[src/rtl/instr_fetch_unit.sv]
// rtl/instr_fetch_unit.sv - fetch stage: owns PC, requests imem, holds instr until the next PC is chosen
// Optional FETCH_MISALIGN_TRAP_EN adds a misaligned output and a terminal TRAP state.
module instr_fetch_unit #(
    parameter logic [31:0] RESET_PC  = 32'h0000_0000,
    parameter logic [31:0] NOP_INSTR = 32'h0000_0013
) (
    input  logic        clk,
    input  logic        rst_n,
    output logic        imem_req,
    output logic [31:0] imem_addr,
    input  logic [31:0] imem_rdata,
    input  logic        imem_valid,
    input  logic        stall,
    input  logic        PCSrc,
    input  logic [31:0] ImmExt,
    output logic [31:0] instr,
    output logic        instr_valid,
    output logic [31:0] PC,
`ifdef FETCH_MISALIGN_TRAP_EN
    output logic        misaligned,
`endif
    output logic [31:0] PCPlus4
);

    localparam logic [1:0] ST_IDLE  = 2'd0;
    localparam logic [1:0] ST_FETCH = 2'd1;
    localparam logic [1:0] ST_HOLD  = 2'd2;
`ifdef FETCH_MISALIGN_TRAP_EN
    localparam logic [1:0] ST_TRAP  = 2'd3;
`endif

    logic [1:0]  state_q, state_d;
    logic [31:0] pc_q, pc_d;
    logic [31:0] instr_q, instr_d;
    logic        instr_valid_q, instr_valid_d;
    logic [31:0] target;
`ifdef FETCH_MISALIGN_TRAP_EN
    logic        misaligned_q, misaligned_d;
`endif

    assign target = PCSrc ? (pc_q + ImmExt) : (pc_q + 32'd4);

    always_comb begin
        state_d       = state_q;
        pc_d          = pc_q;
        instr_d       = instr_q;
        instr_valid_d = instr_valid_q;
`ifdef FETCH_MISALIGN_TRAP_EN
        misaligned_d  = misaligned_q;
`endif
        case (state_q)
            ST_IDLE: state_d = ST_FETCH;
            ST_FETCH: begin
                if (imem_valid) begin
                    instr_d       = imem_rdata;
                    instr_valid_d = 1'b1;
                    state_d       = ST_HOLD;
                end
            end
            ST_HOLD: begin
                // PCSrc/ImmExt only matter on the edge that releases the held instruction
                if (!stall) begin
                    instr_d       = NOP_INSTR;
                    instr_valid_d = 1'b0;
                    state_d       = ST_FETCH;
                    pc_d          = target & ~32'd3;
`ifdef FETCH_MISALIGN_TRAP_EN
                    if (PCSrc && target[1]) begin
                        pc_d         = target;
                        misaligned_d = 1'b1;
                        state_d      = ST_TRAP;
                    end
`endif
                end
            end
`ifdef FETCH_MISALIGN_TRAP_EN
            ST_TRAP: state_d = ST_TRAP;
`endif
            default: state_d = ST_IDLE;
        endcase
    end

    always_ff @(posedge clk or negedge rst_n) begin
        if (!rst_n) begin
            state_q       <= ST_IDLE;
            pc_q          <= RESET_PC;
            instr_q       <= NOP_INSTR;
            instr_valid_q <= 1'b0;
`ifdef FETCH_MISALIGN_TRAP_EN
            misaligned_q  <= 1'b0;
`endif
        end else begin
            state_q       <= state_d;
            pc_q          <= pc_d;
            instr_q       <= instr_d;
            instr_valid_q <= instr_valid_d;
`ifdef FETCH_MISALIGN_TRAP_EN
            misaligned_q  <= misaligned_d;
`endif
        end
    end

    assign imem_req    = (state_q == ST_FETCH);
    assign imem_addr   = pc_q;
    assign instr       = instr_q;
    assign instr_valid = instr_valid_q;
    assign PC          = pc_q;
    assign PCPlus4     = pc_q + 32'd4;
`ifdef FETCH_MISALIGN_TRAP_EN
    assign misaligned  = misaligned_q;
`endif

endmodule

[config.mk]
export PLATFORM = ihp-sg13g2
export DESIGN_NAME = instr_fetch_unit
export DESIGN_NICKNAME = d
export VERILOG_FILES = /design/src/rtl/instr_fetch_unit.sv
export SDC_FILE = /design/constraint.sdc
export NUM_CORES = 1
export LEC_CHECK = 0
export BUFFER_PORTS_ARGS = -buffer_cell sg13g2_buf_2
export CAP_MARGIN = 5
export CORE_UTILIZATION = 32
export CTS_BUF_LIST = sg13g2_buf_4
export CTS_CLUSTER_SIZE = 5
export DETAILED_ROUTE_END_ITERATION = 10
export PLACE_DENSITY = 0.57
export SYNTH_ARGS = -nofsm -noshare
export SYNTH_HDL_FRONTEND = slang
export SYNTH_SLANG_ARGS = --single-unit
[constraint.sdc]
create_clock -name clk -period 6.7 [get_ports clk]
set_input_delay 0.335 -clock clk [delete_from_list [all_inputs] [get_ports clk]]
set_output_delay 0.335 -clock clk [all_outputs]
set_load 0.03 [all_outputs]
* Yosys cells after proc, flatten, opt, wreduce, memory -nomap -nowiden *
Index checks and enable logic that the tools add are counted.

storage, ports and cells
  memories kept = 0
  ROM bits = 0
  logic and storage cells = 26
  output and inout port bits = 130
  bits in writable memories = 0
  register bits after elaboration = 65
  bits in latches = 0
  bits of input ports = 69

operators by class
  reduce and logical (&&, ||, !) cells = 5
  multiplexer cells = 10
  add/sub/neg operators = 2
  $lt $le $gt $ge = 0
  equality and inequality tests = 4
  multipliers = 0
  bitwise gates (word level) = 1
  div/mod/pow operators = 0
  shift operators = 0

operators with widths
  kind                                                 number
  2-to-1 mux 32 bit                                    3
  one-hot mux 32 bit (2 select lines)                  1
  adder 32 x 3 -> 32 bit, second input constant        1
  adder 32 bit                                         1
  one-hot mux 2 bit (3 select lines)                   1
  2-to-1 mux 2 bit                                     2
  AND reduction 2 bit                                  2
  AND reduction 3 bit                                  1
  equality test 2 x 1 -> 1 bit, second input constant  1
  equality test 2 bit, second input constant           1
  zero test 2 bit                                      1
  2-to-1 mux 1 bit                                     2
  != test 2 x 1 -> 1 bit, second input constant        1
  != test 2 bit, second input constant                 1
  one-hot mux 1 bit (2 select lines)                   1
  nonzero test 2 bit                                   1
  NOT 1 bit                                            1

* Longest topological paths before layout *
Gate-level depths: netlist of run 1.

  depth after elaboration = 3
  depth in mapped cells = 14
  mapped depth without buffers = 10

* Least setup slack after synthesis of run 1 *
Ideal clock, no wire load.

  path kind = reg-to-reg
  from = reg pc_q[2] (netlist: PC[2])
  to = reg pc_q[30] (netlist: PC[30])
  arrival time = 2.088 ns
  cell stages (with the launch flop) = 14
  clock period less this slack = 2.212 ns
  setup slack = 4.488 ns
  setup time = 0.124 ns
  path buffers = 3
  required time = 6.576 ns
  cells stage by stage = dfrbpq_1 -> buf_16 -> and2_2 -> o21ai_1 -> a21o_2 -> buf_8 -> a221oi_1 -> buf_4 -> a221oi_1 -> a21oi_2 -> mux2_1 -> a221oi_1 -> mux2_1 -> or4_1

on the way
  longest elaborated chain between the ends = 2
  elaborated cells on any way between the ends = 3
  those cells by class = add/sub: 2; mux: 1

RTL lines
  element                                                 line  source
  from (decl)                                             33    logic [31:0] pc_q, pc_d;
  from (signal assigned)                                  94    pc_q <= pc_d;
  adder 32 x 3 -> 32 bit or adder 32 bit (tied branches)  41    assign target = PCSrc ? (pc_q + ImmExt) : (pc_q + 32'd4);
  2-to-1 mux 32 bit (*)                                   41

Mark *: on every way between the ends. The rest lies on a longest branch, timed or not.
A chain may end at the register's enable or synchronous reset.

* Worst setup path after layout of run 1 *
  from = reg pc_q[5] (netlist: PC[5])
  to = out PCPlus4[30]

on the way
  longest elaborated chain between the ends = 1

RTL lines
  element                 line  source
  adder 32 x 3 -> 32 bit  108   assign PCPlus4 = pc_q + 32'd4;
  to (decl)               22    output logic [31:0] PCPlus4

No other way between the ends.

==> flow_summary_export.csv, run 1 <==
group,metric,value,unit
sta,worst_slack,3.84,ns
global_route,grt_pass1_wl,38.8,mm
pwr,p_int,1300,µW
setup_path,ff2ff_setup_slack,3.88,ns
routing,drcViolationCount,0,
global_route,grt_overflow_total,0,
pwr,power_frac_comb,53.4,%
floorplan,die_x,210,µm
pwr,netSwitchingPower,1020,µW
sta,clock_skew,0.00766,ns
sta,setup_tns,0,ns
routing,drtIter0Drc,267,
finish,n_antenna_cell,0,
pwr,switching_share,44.1,%
sta,hold_viol,0,
pwr,sequentialPowerShare,37.5,%
global_route,grt_max_degree,17,
cts,cts_made_buffers,17,
setup_path,r2r_cells,11,
setup_path,cp.arrival,2.53,ns
cts,cts_setup_buffers,0,
pwr,p_leak,1.23,µW
yosys,synth_cell_types,41,
pwr,power_density,205,nW/µm²
setup_path,r2r-end,"PC[30]$_DFFE_PN0P_",
sta,drv_slew,0,
yosys,ys_seq_area_share,32.4,%
sta,min_period,2.86,ns
place,place.gp.congestion,0.576,
yosys,synth-seq-cells,65,
cts,htree_levels,4,
floorplan,num_tap_cells,0,
cts,root_buffer,"buf_4",
setup_path,critical_path.endpoint_type,"output port",
setup_path,critical_path.endpoint,"PCPlus4[30]",
outcome,violations,"max-fanout violations",
routing,drtPass1Iterations,4,
yosys,synthTopCellsByCount,"buf_1, dfrbpq_1, inv_1",
global_route,grt_antenna_before_repair,0,
sta,fin_crit_sh,42.7,%
floorplan,dieArea,44300,µm²
yosys,ys.flop_type,"dfrbpq_1",
sta,drv_fanout,1,
floorplan,rows,46,
job,cap_violations,0,
floorplan,fp.coreArea,30400,µm²
place,io_buffers,190,
yosys,synthTopCellsByArea,"dfrbpq_1, xnor2_1, buf_1",
cts,clkSinkCount,65,
finish,finalNetCount,983,
finish,syn2layout_area_growth,15.2,%
global_route,grt_pass1_vias,5720,
cts,clockBufferDepth,2,
place,postPlaceCellArea,11000,µm²
floorplan,start_util,32.4,%
floorplan,io_pins,199,
routing,wl_per_cell,27.3,µm
pwr,power_frac_clock,9.1,%
cts,postCtsResizedCells,0,
sta,rsz0062_at_grt,"false",
place,post-place-ws,3.89,ns
cts,tritoncts,"built",
pwr,peakVddDrop,1670,µV
cts,clk_latency,0.29,ns
routing,via_count,5422,
yosys,postSynthCellCount,741,
sta,tightestPinTransition,0.637,ns
setup_path,crit_required,6.36,ns
outcome,status,"finished, violations left",
cts,cts.clk_slew.worst_paths,0.04,ns
finish,design_area,11300,µm²
setup_path,r2r_start,"PC[10]$_DFFE_PN0P_",
yosys,yosysMostFrequentCell,"buf_1",
floorplan,die_h,210,µm
sta,fmax,0.349,GHz
sta,setup_violations,0,
yosys,synth.top_cell.area_share,32.4,%
routing,ant_nets,0,
yosys,synth_area,9840,µm²
pwr,total_power,2320,µW
hold_path,hp-class,"primary input to flip-flop",
cts,ctsHoldBuffers,0,
yosys,synth.largest_area_cell,"dfrbpq_1",
yosys,ys.warnings.count,1,
routing,vias_per_cell,5.85,
yosys,synth.avg_cell_area,13.3,µm²
setup_path,cp_max_fo,7,
sta,max-slew-margin-rel,74.6,%
setup_path,crit_path_start,"PC[5]$_DFFE_PN0P_",
setup_path,path_class,"flip-flop to output port",
finish,drive_above_1_share,23.9,%
routing,wirelength,25.3,mm
setup_path,start_kind,"flip-flop",
global_route,grt_use_total,7.51,%
place,hpwl,20.9,mm
[worst min path at each step]
| stage | depth (start not counted) | end | slack, ns | startpoint |
|---|---|---|---|---|
| after global routing | 2 | instr[4]$_DFFE_PN1P_ | 0.15 | imem_rdata[4] |
| final | 2 | instr[4]$_DFFE_PN1P_ | 0.19 | imem_rdata[4] |
| after detailed placement | 2 | instr[1]$_DFFE_PN1P_ | 0.28 | instr[1]$_DFFE_PN1P_ |
| after global placement | 2 | instr[1]$_DFFE_PN1P_ | 0.28 | instr[1]$_DFFE_PN1P_ |
| after floorplan | 2 | instr[0]$_DFFE_PN1P_ | 0.26 | instr[0]$_DFFE_PN1P_ |
| after CTS | 2 | instr[4]$_DFFE_PN1P_ | 0.17 | imem_rdata[4] |
[logic make-up (layout without fill, tap and decap cells)]
family,after synthesis,count (layout),share of synthesized area [%]
AND/OR/NAND/NOR,259,259,23.5
AO/OA/AOI/OAI,169,169,17.7
buffers and inverters,165,346,14.0
XOR/XNOR,77,77,11.4
flip-flops,65,65,32.4
multiplexers,5,5,0.922
other,1,6,0.0738
[stage by stage]
step	std cells	hold slack (ns)	util, %
2_1_floorplan	746	0.263	-
3_3_place_gp	895	0.276	36.2
3_5_place_dp	895	0.279	36.2
4_1_cts	927	0.173	37.3
5_1_grt	927	0.149	37.3
6_report	927	0.191	37.3
[state kept, by name, summed over array words and instances, names as in the netlist]
signal,cells
PC,30
instr,32
state_q,2
instr_valid,1
[metal layers]
metal   wire, µm  up-vias  GRT usage (%)  part of all wire [%]
Metal1         -     2869              -                     -
Metal2     12300     2490           16.9                    48
Metal3     12800       63           13.4                    50
Metal4       269        0              0                   1.1
Metal5         0        -              0                     0
[placed cells by master, fill, tap and decap left out, drive strengths merged, types with 13 or more instances in the layout]
master,count
nand2,61
a21oi,43
nand4,13
xnor2,48
a22oi,41
dfrbpq,65
a21o,13
nor3,22
buf,266
inv,80
and2,24
nand3,34
nor2,53
xor2,29
o21ai,57
a221oi,15
[worst max-delay path: stages, from the launching register on]
cell	delay (ns)
dfrbpq_1	0.23
buf_1	0.17
and3_1	0.18
nand4_1	0.40
nor4_2	0.35
and4_1	0.27
and2_1	0.15
nand3_1	0.22
xnor2_1	0.15
buf_2	0.12
[power groups by stage]
stage	combinational [µW]	sequential (µW)	clock, µW
finish	1240	871	211
global route	1350	890	234
detailed placement	1250	878	0
CTS	1250	872	217
global placement	1240	877	0
floorplan	792	973	0
[final cells by class]
cell class / count / area, µm²
clock buffer: 17 / 247
multi-input combinational: 510 / 5270
tie: 6 / 43.5
fill: 2048 / 19000
sequential: 65 / 3180
clock inverter: 15 / 81.6
timing repair buffer: 249 / 2150
inverter: 65 / 357
No activity file was read; power rests on OpenSTA's default activity.
==> inputs of run 2 (changes only) <==
PLACE_DENSITY = 0.59   (was 0.57)
clock period = 2.6 ns   (was 6.7 ns; I/O delays follow)
==> run 2 against run 1 <==
Against the previous run:
- the run still ends with max-fanout violations unresolved
- worst hold slack worse by 0.16 ns
- final cell count up 2.6%
- via count grew 1.4%
- total power rose to 2.6 times the previous value
- critical endpoint is now PCPlus4[25]
- first-iteration DRC count shrank 10%
- largest power group unchanged
- sequential share of layout area decreased by 0.80 points
- non-clock buffer count increased by 24
- cell area increased by 2.9%
- clock power increased to 2.6 times the previous value
- largest cell class unchanged
- clock skew grew 0.0017 ns
==> flow_summary_export.csv, run 2 (synthesized netlist as in run 1, its figures left out) <==
group,metric,value,unit
finish,finalNetCount,1007,
finish,n_antenna_cell,0,
floorplan,fp.coreArea,30400,µm²
sta,drv_slew,0,
cts,htree_levels,4,
finish,final_cell_mix,"buf_2, inv_1, dfrbpq_1",
sta,drv_fanout,1,
outcome,status,"finished, violations left",
setup_path,cp.arrival,2.20,ns
routing,drtIter0Drc,239,
sta,tightestPinTransition,0.375,ns
floorplan,io_pins,199,
pwr,p_leak,1.22,µW
sta,hold_viol,0,
sta,fmax,0.429,GHz
sta,setup_tns,0,ns
global_route,grt_antenna_before_repair,0,
routing,wl_per_cell,26.8,µm
floorplan,dieArea,44300,µm²
place,hpwl,20.7,mm
setup_path,critical_path.endpoint_type,"output port",
routing,wirelength,25.5,mm
pwr,peakVddDrop,4620,µV
routing,drtPass1Iterations,4,
global_route,grt_overflow_total,0,
routing,vias_per_cell,5.78,
floorplan,die_h,210,µm
place,dp.cells,901,
setup_path,crit_required,2.47,ns
floorplan,num_tap_cells,0,
finish,largest_reg_flops,32,
outcome,violations,"max-fanout violations",
global_route,grt_pass1_vias,5611,
sta,max-slew-margin-rel,85.0,%
sta,setup_violations,0,
sta,min_period,2.33,ns
pwr,power_density,515,nW/µm²
cts,clk_latency,0.29,ns
finish,syn2layout_area_growth,18.5,%
floorplan,start_util,32.4,%
global_route,grt_use_total,7.46,%
cts,cts_made_buffers,17,
place,place.gp.congestion,0.578,
setup_path,start_kind,"flip-flop",
job,cap_violations,0,
place,io_buffers,190,
routing,ant_nets,0,
cts,postCtsResizedCells,0,
sta,rsz0062_at_grt,"false",
finish,layout_commonest_cell,"buf_2",
global_route,grt_max_degree,17,
cts,clkSinkCount,65,
routing,drcViolationCount,0,
sta,clock_skew,0.00931,ns
setup_path,cp_max_fo,8,
setup_path,path_class,"flip-flop to output port",
cts,cts.clk_slew.worst_paths,0.05,ns
floorplan,die_x,210,µm
cts,tritoncts,"built",
sta,fin_crit_sh,89.6,%
finish,instances_no_fill,951,
cts,clockBufferDepth,2,
finish,drive_above_1_share,23.7,%
cts,root_buffer,"buf_4",
global_route,grt_pass1_wl,38.1,mm
routing,via_count,5500,
floorplan,rows,46,
hold_path,hp-class,"primary input to flip-flop",
-- run 2: path summary, 6_finish.rpt --
check	start	to	slack, ns	depth (start not counted)
max	PC[3]$_DFFE_PN0P_	PCPlus4[25]	0.27	10
min	imem_rdata[6]	instr[6]$_DFFE_PN0P_	0.03	3
max reg2reg	PC[13]$_DFFE_PN0P_	PC[30]$_DFFE_PN0P_	0.36	10
min reg2reg	instr[0]$_DFFE_PN1P_	instr[0]$_DFFE_PN1P_	0.30	2
max in group asynchronous	rst_n	instr[29]$_DFFE_PN0P_	1.81	4
min in group asynchronous	rst_n	PC[27]$_DFFE_PN0P_	0.10	1
-- run 2: final cells by class --
cell class | instances | area, µm²
fill | 1993 | 18700
clock inverter | 15 | 81.6
timing repair buffer | 273 | 2480
multi-input combinational | 510 | 5270
tie | 6 | 43.5
clock buffer | 17 | 247
inverter | 65 | 357
sequential | 65 | 3180
-- run 2: metal layers --
layer	vias up	track usage, %	part of all wire, %	routed length [µm]
Metal1	2916	-	-	-
Metal2	2509	16.2	48	12100
Metal3	75	13.6	50	12800
Metal4	0	0.250	2.1	526
Metal5	-	0	0	0
-- run 2: per-stage QoR --
stage	setup WS [ns]	util, %	cell area [µm²]	power (µW)	hold WS [ns]
CTS	0.171	37.6	11400	6040	0.00361
global route	0.0425	38.4	11700	6390	0.000920
global placement	0.393	36.4	11100	5460	0.278
finish	0.270	38.4	11700	6000	0.0344
floorplan	0.388	-	9880	4550	0.211
detailed placement	0.355	36.4	11100	5480	0.286
-- run 2: power by group --
group          internal (µW)  switching, µW  total, µW
sequential              1960            304       2260
clock                    256            286        543
combinational           1150           2050       3200
total                   3360           2640       6000
-- run 2: repair_timing --
item | in CTS | in global routing
hold buffers | 3 | 13
endpoints found under the setup margin | 0 | 2
setup buffers | 0 | 2
endpoints found under the hold margin | 3 | 13
-- run 2: worst max-delay path, stage by stage (launching register included) --
cell      delay [ns]
dfrbpq_1        0.26
and3_1          0.21
nand3_1         0.10
buf_4           0.11
nor3_2          0.18
and4_1          0.23
and4_1          0.22
nor2b_1         0.15
nand4_1         0.19
xnor2_1         0.13
buf_2           0.12
==> inputs of run 3 (changes only) <==
PLACE_DENSITY = 0.61   (was 0.59)
==> run 3 against run 2 <==
Against the previous run:
- the run still ends with max-fanout violations unresolved
- register-to-register slack got worse by 0.03 ns
- die area unchanged
- non-clock buffer count rose by 2
- critical path depth is 2 lower
- final cell count is 0.21% higher
- count of clock-buffer cells in the layout unchanged
- total power up 0.63%
- worst hold slack got worse by 0.0058 ns
==> flow_summary_export.csv, run 3 (synthesized netlist as in run 1, its figures left out) <==
group,metric,value,unit
global_route,grt_use_total,7.65,%
routing,ant_nets,0,
floorplan,die_x,210,µm
routing,via_count,5632,
sta,hold_viol,0,
cts,tritoncts,"built",
routing,vias_per_cell,5.91,
setup_path,cp.arrival,2.29,ns
sta,fin_crit_sh,93.0,%
routing,drtIter0Drc,307,
setup_path,critical_path.endpoint_type,"output port",
floorplan,start_util,32.4,%
floorplan,fp.coreArea,30400,µm²
sta,drv_fanout,1,
hold_path,hp-class,"primary input to flip-flop",
pwr,p_leak,1.22,µW
cts,clockBufferDepth,2,
finish,largest_reg_flops,32,
sta,worst_slack,0.181,ns
sta,tightestPinTransition,0.537,ns
routing,wl_per_cell,27.7,µm
global_route,grt_antenna_before_repair,0,
global_route,grt_overflow_total,0,
place,hpwl,21.2,mm
floorplan,io_pins,199,
global_route,grt_pass1_vias,5688,
global_route,grt_max_degree,17,
setup_path,slowest_stage,"nor4_2",
pwr,power_density,515,nW/µm²
sta,clock_skew,0.00628,ns
routing,drtPass1Iterations,5,
place,io_buffers,190,
finish,final_cell_mix,"buf_2, inv_1, dfrbpq_1",
finish,layout_commonest_cell,"buf_2",
place,place.gp.congestion,0.580,
place,post-place-ws,0.359,ns
finish,drive_above_1_share,23.6,%
sta,drv_slew,0,
finish,n_antenna_cell,0,
routing,wirelength,26.4,mm
sta,rsz0062_at_grt,"false",
finish,syn2layout_area_growth,19.1,%
finish,design_area,11700,µm²
pwr,peakVddDrop,6610,µV
cts,root_buffer,"buf_4",
routing,drcViolationCount,0,
finish,final_core_util,38.6,%
place,postPlaceCellArea,11000,µm²
setup_path,cp_max_fo,8,
cts,cts.clk_slew.worst_paths,0.05,ns
setup_path,crit_chain,"and3_1 -> nand4_1 -> nor4_2 -> and2_1 -> nor2b_1 -> nand3_1 -> xnor2_1 -> buf_2",
setup_path,worst-path-buf-inv,1,
setup_path,path_class,"flip-flop to output port",
sta,min_period,2.42,ns
floorplan,die_h,210,µm
cts,cts_made_buffers,17,
floorplan,dieArea,44300,µm²
sta,setup_violations,0,
sta,fmax,0.413,GHz
outcome,violations,"max-fanout violations",
setup_path,start_kind,"flip-flop",
floorplan,rows,46,
sta,setup_tns,0,ns
global_route,grt_pass1_wl,38.9,mm
job,cap_violations,0,
cts,clkSinkCount,65,
cts,htree_levels,4,
setup_path,crit_family,"simple AND/OR/NAND/NOR gates",
finish,finalNetCount,1009,
floorplan,num_tap_cells,0,
setup_path,crit_required,2.47,ns
sta,max-slew-margin-rel,78.6,%
cts,postCtsResizedCells,0,
setup_path,slowest_delay,0.32,ns
outcome,status,"finished, violations left",
cts,clk_latency,0.30,ns
[run 3: final timing paths]
check / start / endpoint / slack [ns] / cells past startpoint
hold / removal: imem_rdata[30] / instr[30]$_DFFE_PN0P_ / 0.03 / 3
max in group asynchronous: rst_n / instr[31]$_DFFE_PN0P_ / 1.79 / 4
min in group asynchronous: rst_n / PC[26]$_DFFE_PN0P_ / 0.08 / 1
hold reg to reg: instr[0]$_DFFE_PN1P_ / instr[0]$_DFFE_PN1P_ / 0.29 / 2
setup / recovery: PC[7]$_DFFE_PN0P_ / PCPlus4[24] / 0.18 / 8
setup reg to reg: PC[7]$_DFFE_PN0P_ / PC[30]$_DFFE_PN0P_ / 0.33 / 10
[run 3: per-layer routing]
metal,up-vias,wire (µm),GRT usage (%)
Metal2,2584,12600,17.1
Metal5,-,87,0.0707
Metal4,8,571,0
Metal3,122,13100,13.7
Metal1,2918,-,-
[run 3: per-stage QoR]
| step | hold slack [ns] | total power, µW | std cells |
|---|---|---|---|
| 4_1_cts | 0.0000645 | 6060 | 940 |
| 2_1_floorplan | 0.211 | 4550 | 746 |
| 3_5_place_dp | 0.280 | 5480 | 898 |
| 3_3_place_gp | 0.278 | 5460 | 898 |
| 5_1_grt | 0.00256 | 6400 | 953 |
| 6_report | 0.0286 | 6040 | 953 |
[run 3: what timing repair did]
action,CTS,global route
endpoints found under the setup margin,0,1
hold buffers,10,11
setup buffers,0,2
endpoints found under the hold margin,10,11
[run 3: tightest hold or removal path, stage by stage]
cell and delay (ns):
buf_2 0.06, a22oi_1 0.08, inv_1 0.03
[run 3: where the power goes]
part	switching [µW]	internal [µW]
clock network	301	256
logic	2090	1160
registers	288	1960
[run 3: area by class of cell]
type | instances | area (µm²)
multi-input combinational | 510 | 5270
clock buffer | 17 | 247
fill | 1987 | 18700
sequential | 65 | 3180
tie | 6 | 43.5
timing repair buffer | 275 | 2540
clock inverter | 15 | 81.6
inverter | 65 | 357
